--- src/rtl/axi4_rd_arbiter.sv ---
// axi4_rd_arbiter: tenure-based arbiter sharing one AXI4 read port; define AXI4_RD_ARB_FIXED_PRIO_EN for fixed priority (default round-robin)
module axi4_rd_arbiter #(
  parameter int NUM_MST   = 4,
  parameter int AR_WIDTH  = 64,
  parameter int R_WIDTH   = 72,
  parameter int MAX_OUTST = 4
) (
  input  logic                         aclk,
  input  logic                         areset,
  input  logic [NUM_MST-1:0]           m_arvalid,
  input  logic [NUM_MST*AR_WIDTH-1:0]  m_ar,
  output logic [NUM_MST-1:0]           m_arready,
  output logic [NUM_MST-1:0]           m_rvalid,
  output logic [R_WIDTH-1:0]           m_r,
  output logic                         m_rlast,
  input  logic [NUM_MST-1:0]           m_rready,
  output logic                         s_arvalid,
  output logic [AR_WIDTH-1:0]          s_ar,
  input  logic                         s_arready,
  input  logic                         s_rvalid,
  input  logic [R_WIDTH-1:0]           s_r,
  input  logic                         s_rlast,
  output logic                         s_rready,
  output logic [NUM_MST-1:0]           grant
);
  localparam int GW = $clog2(NUM_MST);
  localparam int CW = $clog2(MAX_OUTST + 1);
  localparam logic [CW-1:0] MAXO = CW'(MAX_OUTST);
  typedef enum logic {IDLE, BUSY} state_t;
  state_t state, state_next;
  logic [GW-1:0] gidx, last, win;
  logic [CW-1:0] issued, outst, outst_next;
  logic [NUM_MST-1:0] sel;
  logic busy, ar_open, cur_arvalid, ar_hs, r_done, rel;
  assign busy        = state == BUSY;
  assign sel         = NUM_MST'(1) << gidx;
  assign ar_open     = issued < MAXO;
  assign cur_arvalid = |(m_arvalid & sel);
  assign s_arvalid   = busy & cur_arvalid & ar_open;
  assign s_rready    = busy & |(m_rready & sel);
  assign m_arready   = (busy & s_arready & ar_open) ? sel : '0;
  assign m_rvalid    = (busy & s_rvalid) ? sel : '0;
  assign grant       = busy ? sel : '0;
  assign m_r         = s_r;
  assign m_rlast     = s_rlast;
  assign ar_hs       = s_arvalid & s_arready;
  assign r_done      = s_rvalid & s_rready & s_rlast;
  assign outst_next  = outst + CW'(ar_hs) - CW'(r_done);
  // release only when drained and the master can no longer push an AR
  assign rel         = outst_next == '0 && !ar_hs && (!cur_arvalid || !ar_open);
  always_comb begin
    s_ar = m_ar[AR_WIDTH-1:0];
    for (int i = 0; i < NUM_MST; i++)
      if (gidx == GW'(i)) s_ar = m_ar[i*AR_WIDTH +: AR_WIDTH];
  end
  always_comb begin
    win = '0;
`ifdef AXI4_RD_ARB_FIXED_PRIO_EN
    for (int i = NUM_MST - 1; i >= 0; i--)
      if (m_arvalid[i]) win = GW'(i);
`else
    // lowest requester overall, overridden by the lowest requester above last
    for (int i = NUM_MST - 1; i >= 0; i--)
      if (m_arvalid[i]) win = GW'(i);
    for (int i = NUM_MST - 1; i >= 0; i--)
      if (m_arvalid[i] && GW'(i) > last) win = GW'(i);
`endif
  end
  always_comb state_next = busy ? (rel ? IDLE : BUSY) : (|m_arvalid ? BUSY : IDLE);
  always_ff @(posedge aclk) begin
    if (areset) begin
      state  <= IDLE;
      gidx   <= '0;
      last   <= GW'(NUM_MST - 1);
      issued <= '0;
      outst  <= '0;
    end else begin
      state <= state_next;
      if (!busy) begin
        if (|m_arvalid) gidx <= win;
        issued <= '0;
        outst  <= '0;
      end else begin
        issued <= issued + CW'(ar_hs);
        outst  <= outst_next;
        if (rel) last <= gidx;
      end
    end
  end
endmodule
--- config.mk ---
export PLATFORM = ihp-sg13g2
export DESIGN_NAME = axi4_rd_arbiter
export DESIGN_NICKNAME = d
export VERILOG_FILES = /design/src/rtl/axi4_rd_arbiter.sv
export SDC_FILE = /design/constraint.sdc
export NUM_CORES = 1
export LEC_CHECK = 0
export ABC_AREA = 1
export BUFFER_PORTS_ARGS = -buffer_cell sg13g2_buf_2
export CAP_MARGIN = 20
export CORE_MARGIN = 20
export CORE_UTILIZATION = 34
export DETAILED_ROUTE_END_ITERATION = 6
export GPL_TIMING_DRIVEN = 0
export HOLD_SLACK_MARGIN = 0.03
export MAX_ROUTING_LAYER = Metal4
export PLACE_DENSITY = 0.8
export RECOVER_POWER = 25
export SYNTH_ARGS = -nofsm -noshare
export SYNTH_HDL_FRONTEND = slang
export SYNTH_SLANG_ARGS = --single-unit
--- constraint.sdc ---
create_clock -name aclk -period 1.89 [get_ports aclk]
set_clock_uncertainty 0.15 [all_clocks]
set_input_delay 0.378 -clock aclk [delete_from_list [all_inputs] [get_ports aclk]]
set_output_delay 0.378 -clock aclk [all_outputs]
set_load 0.01 [all_outputs]
# Yosys cells after proc, flatten, opt, wreduce, memory -nomap -nowiden
# Cells that the tools add are included.
# totals
elab_cells	60
reg_bits	11
inputBits	341
out_inout_bits	151
# op_classes
magnitude_cmp	4
n_shift	1
add_sub_neg	3
bitwise_logic	12
n_mux	16
n_eq_ne	3
reduce_logical	16
# op_table
operator	n
$mux W64	3
$mux W2	7
$mux W4	3
$reduce_or A4 Y1	3
$and A1 B1 Y1	9
$and A4 B4 Y4	2
$add A3 B1 Y3	2
$logic_and A1 B1 Y1	5
$eq A2 B2 Y1 const B	2
$gt A2 B2 Y1 const A	2
$reduce_and A2 Y1	2
$shl A1 B2 Y4 const A	1
$logic_not A1 Y1	3
$logic_not A3 Y1	1
$lt A3 B3 Y1 const B	1
$mux W1	3
$sub A3 B1 Y3	1
$eq A2 B1 Y1 const B	1
$gt A1 B2 Y1 const A	1
$reduce_or A2 Y1	1
$logic_or A1 B1 Y1	1
$not A1 Y1	1

# Logic depth before layout (Yosys ltp)
# Gate-level depths: netlist of the first run.
# depth
depth_word	13
mapped_depth	17
ltp_nobuf	15

# Worst setup path before layout of the first run
# OpenSTA, ideal clock, no wires.
# synth_path
kind	input -> register
startpoint	in m_arvalid[2]
endpoint	reg last[1]
required_time_ns	1.615
path_slack_ns	0.395
arrival_ns	1.220
setup_time_ns	0.125
path_stages	11
path_buffers	0
path_cell_list	inv_1 > o21ai_1 > nor2_2 > nor2_2 > nor3_1 > nor2_2 > xor2_1 > nor2_2 > nand2_2 > nand2_1 > nand3_1
# synth_via
elab_chain_len	11
word_cells_on_any_way	14
classes_between	2 x add/sub; 4 x bitwise; 8 x reduce/logical
# synth_lines
element	line	text
start, declared	10	input logic [NUM_MST-1:0] m_arvalid,
$and A4 B4 Y4 *	38	assign cur_arvalid = |(m_arvalid & sel);
$reduce_or A4 Y1 *	38	
$and A1 B1 Y1 (2 in a row)	39	assign s_arvalid = busy & cur_arvalid & ar_open;
$and A1 B1 Y1	46	assign ar_hs = s_arvalid & s_arready;
$add A3 B1 Y3	48	assign outst_next = outst + CW'(ar_hs) - CW'(r_done);
$sub A3 B1 Y3	48	
$logic_not A3 Y1	50	assign rel = outst_next == '0 && !ar_hs && (!cur_arvalid || !ar_open);
$logic_and A1 B1 Y1	50	
$logic_and A1 B1 Y1 *	50	
$reduce_and A2 Y1 (no line) *	--	
end signal, assigned	74	last <= GW'(NUM_MST - 1);
end signal, assigned	86	if (rel) last <= gidx;
end, declared	31	logic [GW-1:0] gidx, last, win;
# Every way passes the cells marked *; elsewhere a longest branch is shown, timed or not.
# A chain may end at the register's enable or synchronous reset.

# Worst setup path after layout of the first run
# layout_path
startpoint	reg gidx[1]
endpoint	out s_ar[34]
# layout_via
elab_chain_len	4
word_cells_on_any_way	6
classes_between	3 x eq/ne; 3 x mux
# layout_lines
element	line	text
start, declared	31	
start signal, assigned	80	if (|m_arvalid) gidx <= win;
$eq A2 B1 Y1	54	if (gidx == GW'(i)) s_ar = m_ar[i*AR_WIDTH +: AR_WIDTH];
$mux W64 (2 in a row)	54	
$mux W64 *	54	
end, declared	18	output logic [AR_WIDTH-1:0] s_ar,
# Marks and branches as above.

==> results.md, run 1 <==
* Via total after detailed routing at 5657
* Type of element capturing the critical path: primary output
* Capturing point of the worst reg2reg path: last[0]
* Number of register bits inferred by synthesis at 11
* Total number of H-tree levels at 1
* Final hold slack at 0.167 ns
* TritonCTS buffer count at 3
* Internal cell power at approximately 1200 uW
* Die Area at 27800 sq um
* Worst-case hold path end point: issued[0]
* Critical path peak fanout at 8
* Initial antenna violation count at 0
* DR iter-0 viols at 259
* Maxcap violations at 0
* Total standard cell area after synthesis at between 5000 and 6000 sq um
* Chip Height at 167 microns
* CP startpoint kind: flop
* Area growth, synth to finish at 85.6%
* GP Congestion at roughly 0.94
* Run status: finished clean
* Launching point of the worst reg2reg path: gidx[1]
* Share of power burned in combinational logic at 0.791
* Clock Sink Count at 11
* Horizontal die dimension at 167 microns
* Critical path class: flop to primary output
* Area of the core at 15300 sq um
* Synthesized netlist cell count at 628
* Share of layout cells above drive strength 1 at 0.418
* Worst vdd rail ir drop at 0.00510 V
* Distinct cell type count after synthesis at 25
* Pin count of the biggest net entering global routing at 9
* Min cycle time layout at 1.80 ns
* Placed cell area at 9610 sq um
* Aggregate global-route resource usage at 0.206
* Top-count cell post-synth: sg13g2_inv_1
* Number of fill cells at 951
* Classification of the worst-slack hold path: flop to flop
* Main synth FF type: sg13g2_dfrbpq_1
* Clock tree from TritonCTS: done
* Required time at the worst-slack endpoint at roughly 1.4 ns
* Hold-fix buffers at CTS at 0
* Final net count at 1449
* Register area share after synthesis at 0.0985
* Antenna violation net count after detailed routing at 0
* Clk Tree Root Cell: sg13g2_buf_4
* Sequential Power Share at 0.158
* List of most frequent post-synthesis cells: 144 x sg13g2_inv_1, 138 x sg13g2_o21ai_1, 126 x sg13g2_a21oi_1
* Largest buffer count on any clock path at 2
* Tapcell count at 0
* Count of cells along the worst register-to-register path at 15
* Actual transition at the worst max-transition pin at 0.219 ns
* Crit. Startpoint: gidx[1]
* Post-Syn Area per Cell at between 8 and 9 sq um
* Wire length of the first global-routing pass at 45500 microns
* Count of final hold-check violations at 0
* Antenna Diode Count at 0
* Sw power at approximately 980 uW
* Final worst-path cycle share at 0.955
* GRT Residual Overflow at 0
* Number of max-fanout violations in the final report at 0
* Flop-to-flop setup slack at 0.13 ns
* Min-Delay Startpoint: issued[0]
* HPWL reported at the end of detailed placement at slightly below 30000 microns
* Cell type contributing the most total cell area after synthesis: sg13g2_o21ai_1
* Final slew viol count at 0
* Top-level port count at roughly 500
* Post-synth top area share at 0.229
* Core Rows at 32
* Count of port buffers added during placement at 419
* Final routed wirelength across all metal layers at 32800 microns
* Arrival time of data at the critical path endpoint at ~1.3 ns
* Via count of the first global-routing pass at 5508
* Clock edge transition at the registers on the reported setup and hold paths at roughly 0.050 ns
* Worst setup slack before clock tree synthesis at -0.273 ns
* Starting density of the core at 0.358
* Final setup violation count at 0
* Highest clock rate at 554 MHz
* Number of cells on the worst hold path at 2
* Cell types with the largest area share after synthesis: sg13g2_o21ai_1 23%, sg13g2_a21oi_1 21%, sg13g2_buf_1 14%
* Via density at slightly above 5
* Yosys warnings at 1
* Slew Limit Headroom at 0.913
* Non-Filler Cell Area, Final at 10200 sq um
* Worst-Skew Late Latency at ~0.17 ns
* Fraction of power spent switching nets at 0.445
* Portion of total power attributed to the clock network at 0.050
* Setup WS post-layout at 0.0856 ns
* Post-detailed-route wirelength per cell at 29.6 microns
* Number of remaining DRC errors at 0
* Number of iterations in the first detailed-routing pass at 4
* Total leakage power at about 0.38 uW
* Power Density at roughly 220 nW/um^2
## stage by stage
step	std cells	setup TNS (ns)	power (uW)	utilization
2_1_floorplan	638	0	1100	-
3_3_place_gp	1057	0	1820	0.612
3_5_place_dp	1093	-14.03	1890	0.629
4_1_cts	1099	-0.0279	2140	0.655
5_1_grt	1107	-0.0424	2370	0.665
6_report	1107	0	2210	0.665
## state kept, by name, indices dropped and copies added, names as in the netlist
signal / flops
gidx: 2
outst: 3
last: 2
issued: 3
busy: 1
## repair_timing
item / in CTS / in global routing
cloned: 0 / 0
setup buffers: 4 / 9
resized for setup: 75 / 30
pin swaps: 3 / 11
setup endpoints to repair: 70 / 63
## how the worst max path moves through the flow
stage | to | slack, ns | cells past startpoint
floorplan | last[1] | 0.40 | 11
global placement | s_ar[20] | 0.12 | 9
detailed placement | s_ar[20] | -0.27 | 12
CTS | s_ar[20] | -0.01 | 12
global route | last[1] | -0.02 | 17
finish | s_ar[34] | 0.09 | 12
## power groups by stage
stage	registers [uW]	clock network [uW]	logic, uW
2_1_floorplan	349	0	751
3_3_place_gp	351	0	1470
3_5_place_dp	352	0	1540
4_1_cts	348	117	1670
5_1_grt	350	129	1900
6_report	350	111	1750
## worst max-delay path, stage by stage, from the launching register on
cell and delay, ns:
sg13g2_dfrbpq_1 0.19, sg13g2_buf_8 0.08, sg13g2_buf_8 0.08, sg13g2_inv_2 0.05
sg13g2_buf_8 0.08, sg13g2_buf_8 0.08, sg13g2_buf_2 0.10, sg13g2_buf_8 0.09
sg13g2_a21oi_1 0.03, sg13g2_a21oi_1 0.09, sg13g2_o21ai_1 0.06, sg13g2_o21ai_1 0.04
sg13g2_buf_2 0.13
## routing by layer
layer   track usage  wire (microns)  vias up  share of wire
Metal5            -               0        -              0
Metal4            0            1060        0          0.032
Metal3        0.242           15000      150           0.46
Metal2        0.365           16800     2620           0.51
Metal1            -               -     2887              -
## logic make-up after synthesis
group / Yosys count / share of synthesized area
AO/OA/AOI/OAI: 268 / 0.448
XOR/XNOR: 3 / 0.00796
buffers and inverters: 258 / 0.308
flip-flops: 11 / 0.0985
other: 1 / 0.00133
AND/OR/NAND/NOR: 87 / 0.137
## layout make-up
cell class / count / area [sq um] / area share
clock buffer: 3 / 43.5 / 0.00429
sequential: 11 / 541 / 0.0532
buffer: 109 / 889 / 0.0875
inverter: 146 / 809 / 0.0797
clock inverter: 1 / 5.44 / 0.000536
multi-input combinational: 358 / 3270 / 0.322
timing repair buffer: 468 / 4520 / 0.445
tie: 11 / 79.8 / 0.00786
## cells in the final DEF (no fill, tap or decap), drive strengths merged
cell / count
buf: 580
inv: 147
o21ai: 138
a21oi: 127
nor2: 30
nand2: 27
nor3: 12
nand3: 11
tiehi: 11
dfrbpq: 11
nor2b: 5
a21o: 2
xor2: 2
and2: 1
xnor2: 1
nand2b: 1
a221oi: 1
Note: power is estimated with default switching activity, not from simulation.
==> inputs of run 2 (changes only) <==
--- a/config.mk
+++ b/config.mk
@@ -12,4 +12,5 @@
 export CORE_UTILIZATION = 34
 export DETAILED_ROUTE_END_ITERATION = 6
+export GPL_ROUTABILITY_DRIVEN = 1
 export GPL_TIMING_DRIVEN = 0
 export HOLD_SLACK_MARGIN = 0.03
@@ -17,4 +18,5 @@
 export PLACE_DENSITY = 0.8
 export RECOVER_POWER = 25
+export SKIP_LAST_GASP = 1
 export SYNTH_ARGS = -nofsm -noshare
 export SYNTH_HDL_FRONTEND = slang
==> constraint.sdc (replaced) <==
create_clock -name aclk -period 1.89 [get_ports aclk]
set_clock_uncertainty 0.15 [all_clocks]
set_input_delay 0.2835 -clock aclk [delete_from_list [all_inputs] [get_ports aclk]]
set_output_delay 0.2835 -clock aclk [all_outputs]
set_load 0.01 [all_outputs]
==> results.md, run 2 (same netlist as run 1, synthesis figures left out) <==
* Final slew viol count at 0
* Flop-to-flop setup slack at 0.10 ns
* Power Density at 215 nW/um^2
* GP Congestion at around 0.94
* Final core occ at 0.650
* Via total after detailed routing at 5696
* Largest buffer count on any clock path at 2
* Via count of the first global-routing pass at 5464
* Wire length on Metal4 at 1030 microns
* Horizontal die dimension at 167 microns
* Min cycle time layout at 1.81 ns
* Setup WS post-layout at 0.0765 ns
* Count of final hold-check violations at 0
* Count of port buffers added during placement at 419
* Number of cells on the worst hold path at 2
* Most common cell after layout, fill and taps aside: sg13g2_buf_2
* Number of max-fanout violations in the final report at 0
* Worst setup slack before clock tree synthesis at -0.178 ns
* Share of layout cells above drive strength 1 at 0.407
* Chip Height at roughly 170 microns
* GR Util Metal3 at 0.242
* Maxcap violations at 0
* Registers with the highest flip-flop counts: issued: 3 flops, outst: 3 flops
* Slew Limit Headroom at 0.914
* HPWL reported at the end of detailed placement at 29800 microns
* Number of iterations in the first detailed-routing pass at 5
* DR WL Metal3 at 14900 microns
* Highest clock rate at 551 MHz
* DR iter-0 viols at 335
* Global-route track usage on Metal4 at 0
* Min-Delay Startpoint: areset
* Total leakage power at 0.387 uW
* Arrival time of data at the critical path endpoint at 1.38 ns
* Final routed wirelength across all metal layers at 32700 microns
* Most used routing layer: Metal2
* Aggregate global-route resource usage at 0.205
* Via density at 5.17
* Finished Layout Cells at 1102
* Capturing point of the worst reg2reg path: last[1]
* Final net count at between 1000 and 1500
* Pin count of the biggest net entering global routing at 9
* Area of the core at 15300 sq um
* Metal2 layer usage reported by global route at 0.362
* Classification of the worst-slack hold path: primary input to flop
* Sum of routed wire segments on Metal2 at 16700 microns
* Total negative setup slack at 0 ns
* Worst-case hold path end point: busy
* Most frequent cells in the layout: 396 x sg13g2_buf_2, 150 x sg13g2_buf_1, 145 x sg13g2_inv_1
* Post-layout total power at 2130 uW
* Crit. Startpoint: gidx[1]
* Clock tree from TritonCTS: done
* Launching point of the worst reg2reg path: gidx[0]
* Critical path class: flop to primary output
* Antenna Diode Count at 0
* Hold-fix buffers at CTS at 0
* Core Rows at 32
* Wire length of the first global-routing pass at 45200 microns
* Top-level port count at 492
* Tapcell count at 0
* Starting density of the core at 0.358
* Critical path peak fanout at 8
* Antenna violation net count after detailed routing at 0
* Worst-Skew Late Latency at about 0.17 ns
* Type of element capturing the critical path: primary output
* Count of cells along the worst register-to-register path at 16
* Final setup violation count at 0
* GRT Residual Overflow at 0
* Clk Tree Root Cell: sg13g2_buf_4
* Initial antenna violation count at 0
* Clock Sink Count at 11
* Clock edge transition at the registers on the reported setup and hold paths at 0.05 ns
* Final worst-path cycle share at 0.960
* TritonCTS buffer count at 3
* CP startpoint kind: flop
* Number of remaining DRC errors at 0
* Required time at the worst-slack endpoint at roughly 1.5 ns
* Run status: finished clean
* Worst vdd rail ir drop at 0.00417 V
* Number of fill cells at 967
* Area growth, synth to finish at 81.5%
* Inst Count DP at about 1100
* Post-detailed-route wirelength per cell at ~30 microns
* Total number of H-tree levels at 1
* Actual transition at the worst max-transition pin at 0.216 ns
* Die Area at 27800 sq um
==> run 2: changes by cell type in the layout (fill, tap and decap cells not counted) <==
cell | previous run | this run
sg13g2_nand2_2 | 13 | 11
sg13g2_buf_1 | 143 | 150
sg13g2_nand2_1 | 14 | 16
sg13g2_a21oi_1 | 125 | 126
sg13g2_buf_4 | 18 | 16
sg13g2_a21oi_2 | 2 | 1
sg13g2_buf_8 | 22 | 12
==> run 2: timing repair <==
item | CTS | global route
gates resized for setup | 38 | 35
setup endpoints to repair | 70 | 67
setup buffers | 1 | 5
pin swaps | 0 | 8
==> run 2: stage by stage <==
| stage | hold WS [ns] | area, sq um |
|---|---|---|
| global placement | 0.155 | 9350 |
| global route | 0.113 | 9930 |
| CTS | 0.117 | 9800 |
| floorplan | 0.136 | 5540 |
| detailed placement | 0.158 | 9610 |
| finish | 0.119 | 9930 |
==> run 2: worst max path at each step <==
stage	to	slack [ns]	cells past startpoint
2_1_floorplan	last[1]	0.42	15
3_3_place_gp	s_ar[20]	0.21	9
3_5_place_dp	s_ar[20]	-0.18	12
4_1_cts	s_ar[20]	-0.03	11
5_1_grt	last[1]	-0.01	15
6_report	s_ar[49]	0.08	12
==> run 2: final cells by class <==
type | count | area, sq um | share of cell area
buffer | 111 | 878 | 0.0884
sequential | 11 | 541 | 0.0544
inverter | 146 | 809 | 0.0815
clock inverter | 1 | 5.44 | 0.000548
clock buffer | 3 | 43.5 | 0.00439
multi-input combinational | 358 | 3250 | 0.328
timing repair buffer | 461 | 4320 | 0.435
tie | 11 | 79.8 | 0.00804
==> run 2: worst max-delay path: stages, from the launching register on <==
cell and delay, ns:
sg13g2_dfrbpq_1 0.19, sg13g2_buf_8 0.08, sg13g2_buf_4 0.09, sg13g2_inv_2 0.05, sg13g2_buf_2 0.10, sg13g2_buf_8 0.09
sg13g2_buf_1 0.11, sg13g2_buf_4 0.13, sg13g2_a21oi_1 0.04, sg13g2_a21oi_1 0.10, sg13g2_o21ai_1 0.07, sg13g2_o21ai_1 0.05
sg13g2_buf_2 0.11
==> run 2: layer usage <==
layer	vias to the layer above	part of all wire
Metal1	2872	-
Metal2	2669	0.51
Metal3	155	0.46
Metal5	-	0
Metal4	0	0.032
==> run 2: report_power, final <==
group / total, uW / internal [uW] / switching [uW]
clock: 112 / 60.0 / 52.0
combinational: 1670 / 763 / 909
sequential: 348 / 338 / 10.6
==> inputs of run 3 (changes only) <==
Settings changed: RECOVER_POWER 25 to 100.
==> results.md, run 3 (same netlist as run 1, synthesis figures left out) <==
* Non-Filler Cell Area, Final at 9780 sq um
* Arrival time of data at the critical path endpoint at 1.39 ns
* Count of port buffers added during placement at 419
* Area of the core at 15300 sq um
* Internal cell power at 1110 uW
* Top-level port count at roughly 490
* Chip Height at ~170 microns
* Largest buffer count on any clock path at 2
* Hold-fix buffers at CTS at 0
* Final setup violation count at 0
* Total number of H-tree levels at 1
* CP startpoint kind: flop
* Share of power burned in combinational logic at 0.778
* Actual transition at the worst max-transition pin at 0.205 ns
* Inst Count DP at 1093
* Critical path peak fanout at 8
* Final slew viol count at 0
* Sw power at roughly 970 uW
* Clock Sink Count at 11
* Aggregate global-route resource usage at 0.205
* Tapcell count at 0
* TritonCTS buffer count at 3
* Highest clock rate at 548 MHz
* Via density at 5.18
* Share of layout cells above drive strength 1 at 0.335
* Area growth, synth to finish at 78.7%
* Number of max-fanout violations in the final report at 0
* Slew Limit Headroom at 0.918
* Antenna violation net count after detailed routing at 0
* HPWL reported at the end of detailed placement at 29800 microns
* Setup WS post-layout at around 0.065 ns
* GRT Residual Overflow at 0
* Final routed wirelength across all metal layers at 32700 microns
* Finished Layout Cells at between 1000 and 1500
* Clock tree from TritonCTS: done
* Most common cell after layout, fill and taps aside: sg13g2_buf_2
* Count of cells along the worst register-to-register path at 16
* Number of remaining DRC errors at 0
* Portion of total power attributed to the clock network at 0.054
* Die Area at 27800 sq um
* Type of element capturing the critical path: primary output
* Core Rows at 32
* Antenna Diode Count at 0
* Worst vdd rail ir drop at 0.00429 V
* Placed cell area at 9610 sq um
* Sequential Power Share at 0.168
* Count of final hold-check violations at 0
* Fraction of power spent switching nets at 0.466
* Final net count at around 1400
* Worst-Skew Late Latency at ~0.17 ns
* Worst setup slack before clock tree synthesis at -0.178 ns
* Via total after detailed routing at 5705
* Most frequent cells in the layout: 318 x sg13g2_buf_2, 229 x sg13g2_buf_1, 145 x sg13g2_inv_1
* Number of iterations in the first detailed-routing pass at 4
* Min cycle time layout at ~1.8 ns
* Pin count of the biggest net entering global routing at 9
* DR iter-0 viols at 346
* GP Congestion at 0.945
* Critical path class: flop to primary output
* Wire length of the first global-routing pass at 45200 microns
* Horizontal die dimension at around 170 microns
* Maxcap violations at 0
* Initial antenna violation count at 0
* Clk Tree Root Cell: sg13g2_buf_4
* Post-detailed-route wirelength per cell at 29.6 microns
* Total leakage power at 0.385 uW
* Run status: finished clean
* Power Density at 212 nW/um^2
* Total negative setup slack at 0 ns
* Final worst-path cycle share at 0.966
* Via count of the first global-routing pass at 5464
* Registers with the highest flip-flop counts: issued: 3 flops, outst: 3 flops
* Starting density of the core at 0.358
* Clock edge transition at the registers on the reported setup and hold paths at 0.05 ns
* Number of cells on the worst hold path at 2
* Required time at the worst-slack endpoint at 1.46 ns
* Classification of the worst-slack hold path: primary input to flop
* Post-layout total power at 2080 uW
run 3: changes by cell type in the layout (fill, tap and decap cells not counted):
cell	previous run	this run
sg13g2_buf_1	150	229
sg13g2_buf_2	396	318
sg13g2_buf_4	16	15
run 3: cell type report:
| type | instances | area [sq um] |
|---|---|---|
| Sequential cell | 11 | 541 |
| Fill cell | 1015 | 5490 |
| Clock buffer | 3 | 43.5 |
| Tie cell | 11 | 79.8 |
| Timing Repair Buffer | 461 | 4170 |
| Inverter | 146 | 809 |
| Multi-Input combinational cell | 358 | 3250 |
| Buffer | 111 | 878 |
| Clock inverter | 1 | 5.44 |
run 3: final timing paths:
path / from / slack [ns] / to
worst min register to register: issued[0] / 0.17 / issued[0]
worst max-delay path: gidx[1] / 0.06 / s_ar[49]
worst max register to register: gidx[0] / 0.10 / last[1]
worst min-delay path: areset / 0.12 / busy
run 3: per-layer routing:
metal,vias to the layer above,global-route usage,wire length [microns]
Metal1,2875,-,-
Metal2,2663,0.362,16600
Metal3,167,0.242,14900
Metal4,0,0,1110
Metal5,-,-,0
run 3: repair_timing:
| item | CTS | global route |
|---|---|---|
| setup buffers | 1 | 5 |
| gates resized for setup | 38 | 35 |
| endpoints found under the setup margin | 70 | 67 |
| pin swaps | 0 | 8 |
| endpoints found under the hold margin | 0 | 0 |
run 3: power by group through the flow:
stage / clock network, uW / logic, uW / registers (uW)
global route: 129 / 1760 / 349
global placement: 0 / 1470 / 351
finish: 112 / 1620 / 348
CTS: 117 / 1600 / 348
detailed placement: 0 / 1540 / 352
floorplan: 0 / 751 / 349
run 3: worst max-delay path, stage by stage (launching register included):
cell and delay [ns]:
sg13g2_dfrbpq_1 0.19, sg13g2_buf_8 0.08, sg13g2_buf_4 0.09, sg13g2_inv_2 0.05, sg13g2_buf_2 0.10, sg13g2_buf_8 0.09
sg13g2_buf_1 0.11, sg13g2_buf_4 0.13, sg13g2_a21oi_1 0.05, sg13g2_a21oi_1 0.10, sg13g2_o21ai_1 0.07, sg13g2_o21ai_1 0.05
sg13g2_buf_2 0.11
run 3: through the flow:
step	utilization	hold WS, ns
after floorplan	-	0.136
after global placement	0.612	0.155
after detailed placement	0.629	0.158
after CTS	0.642	0.117
after global routing	0.641	0.113
final	0.641	0.117
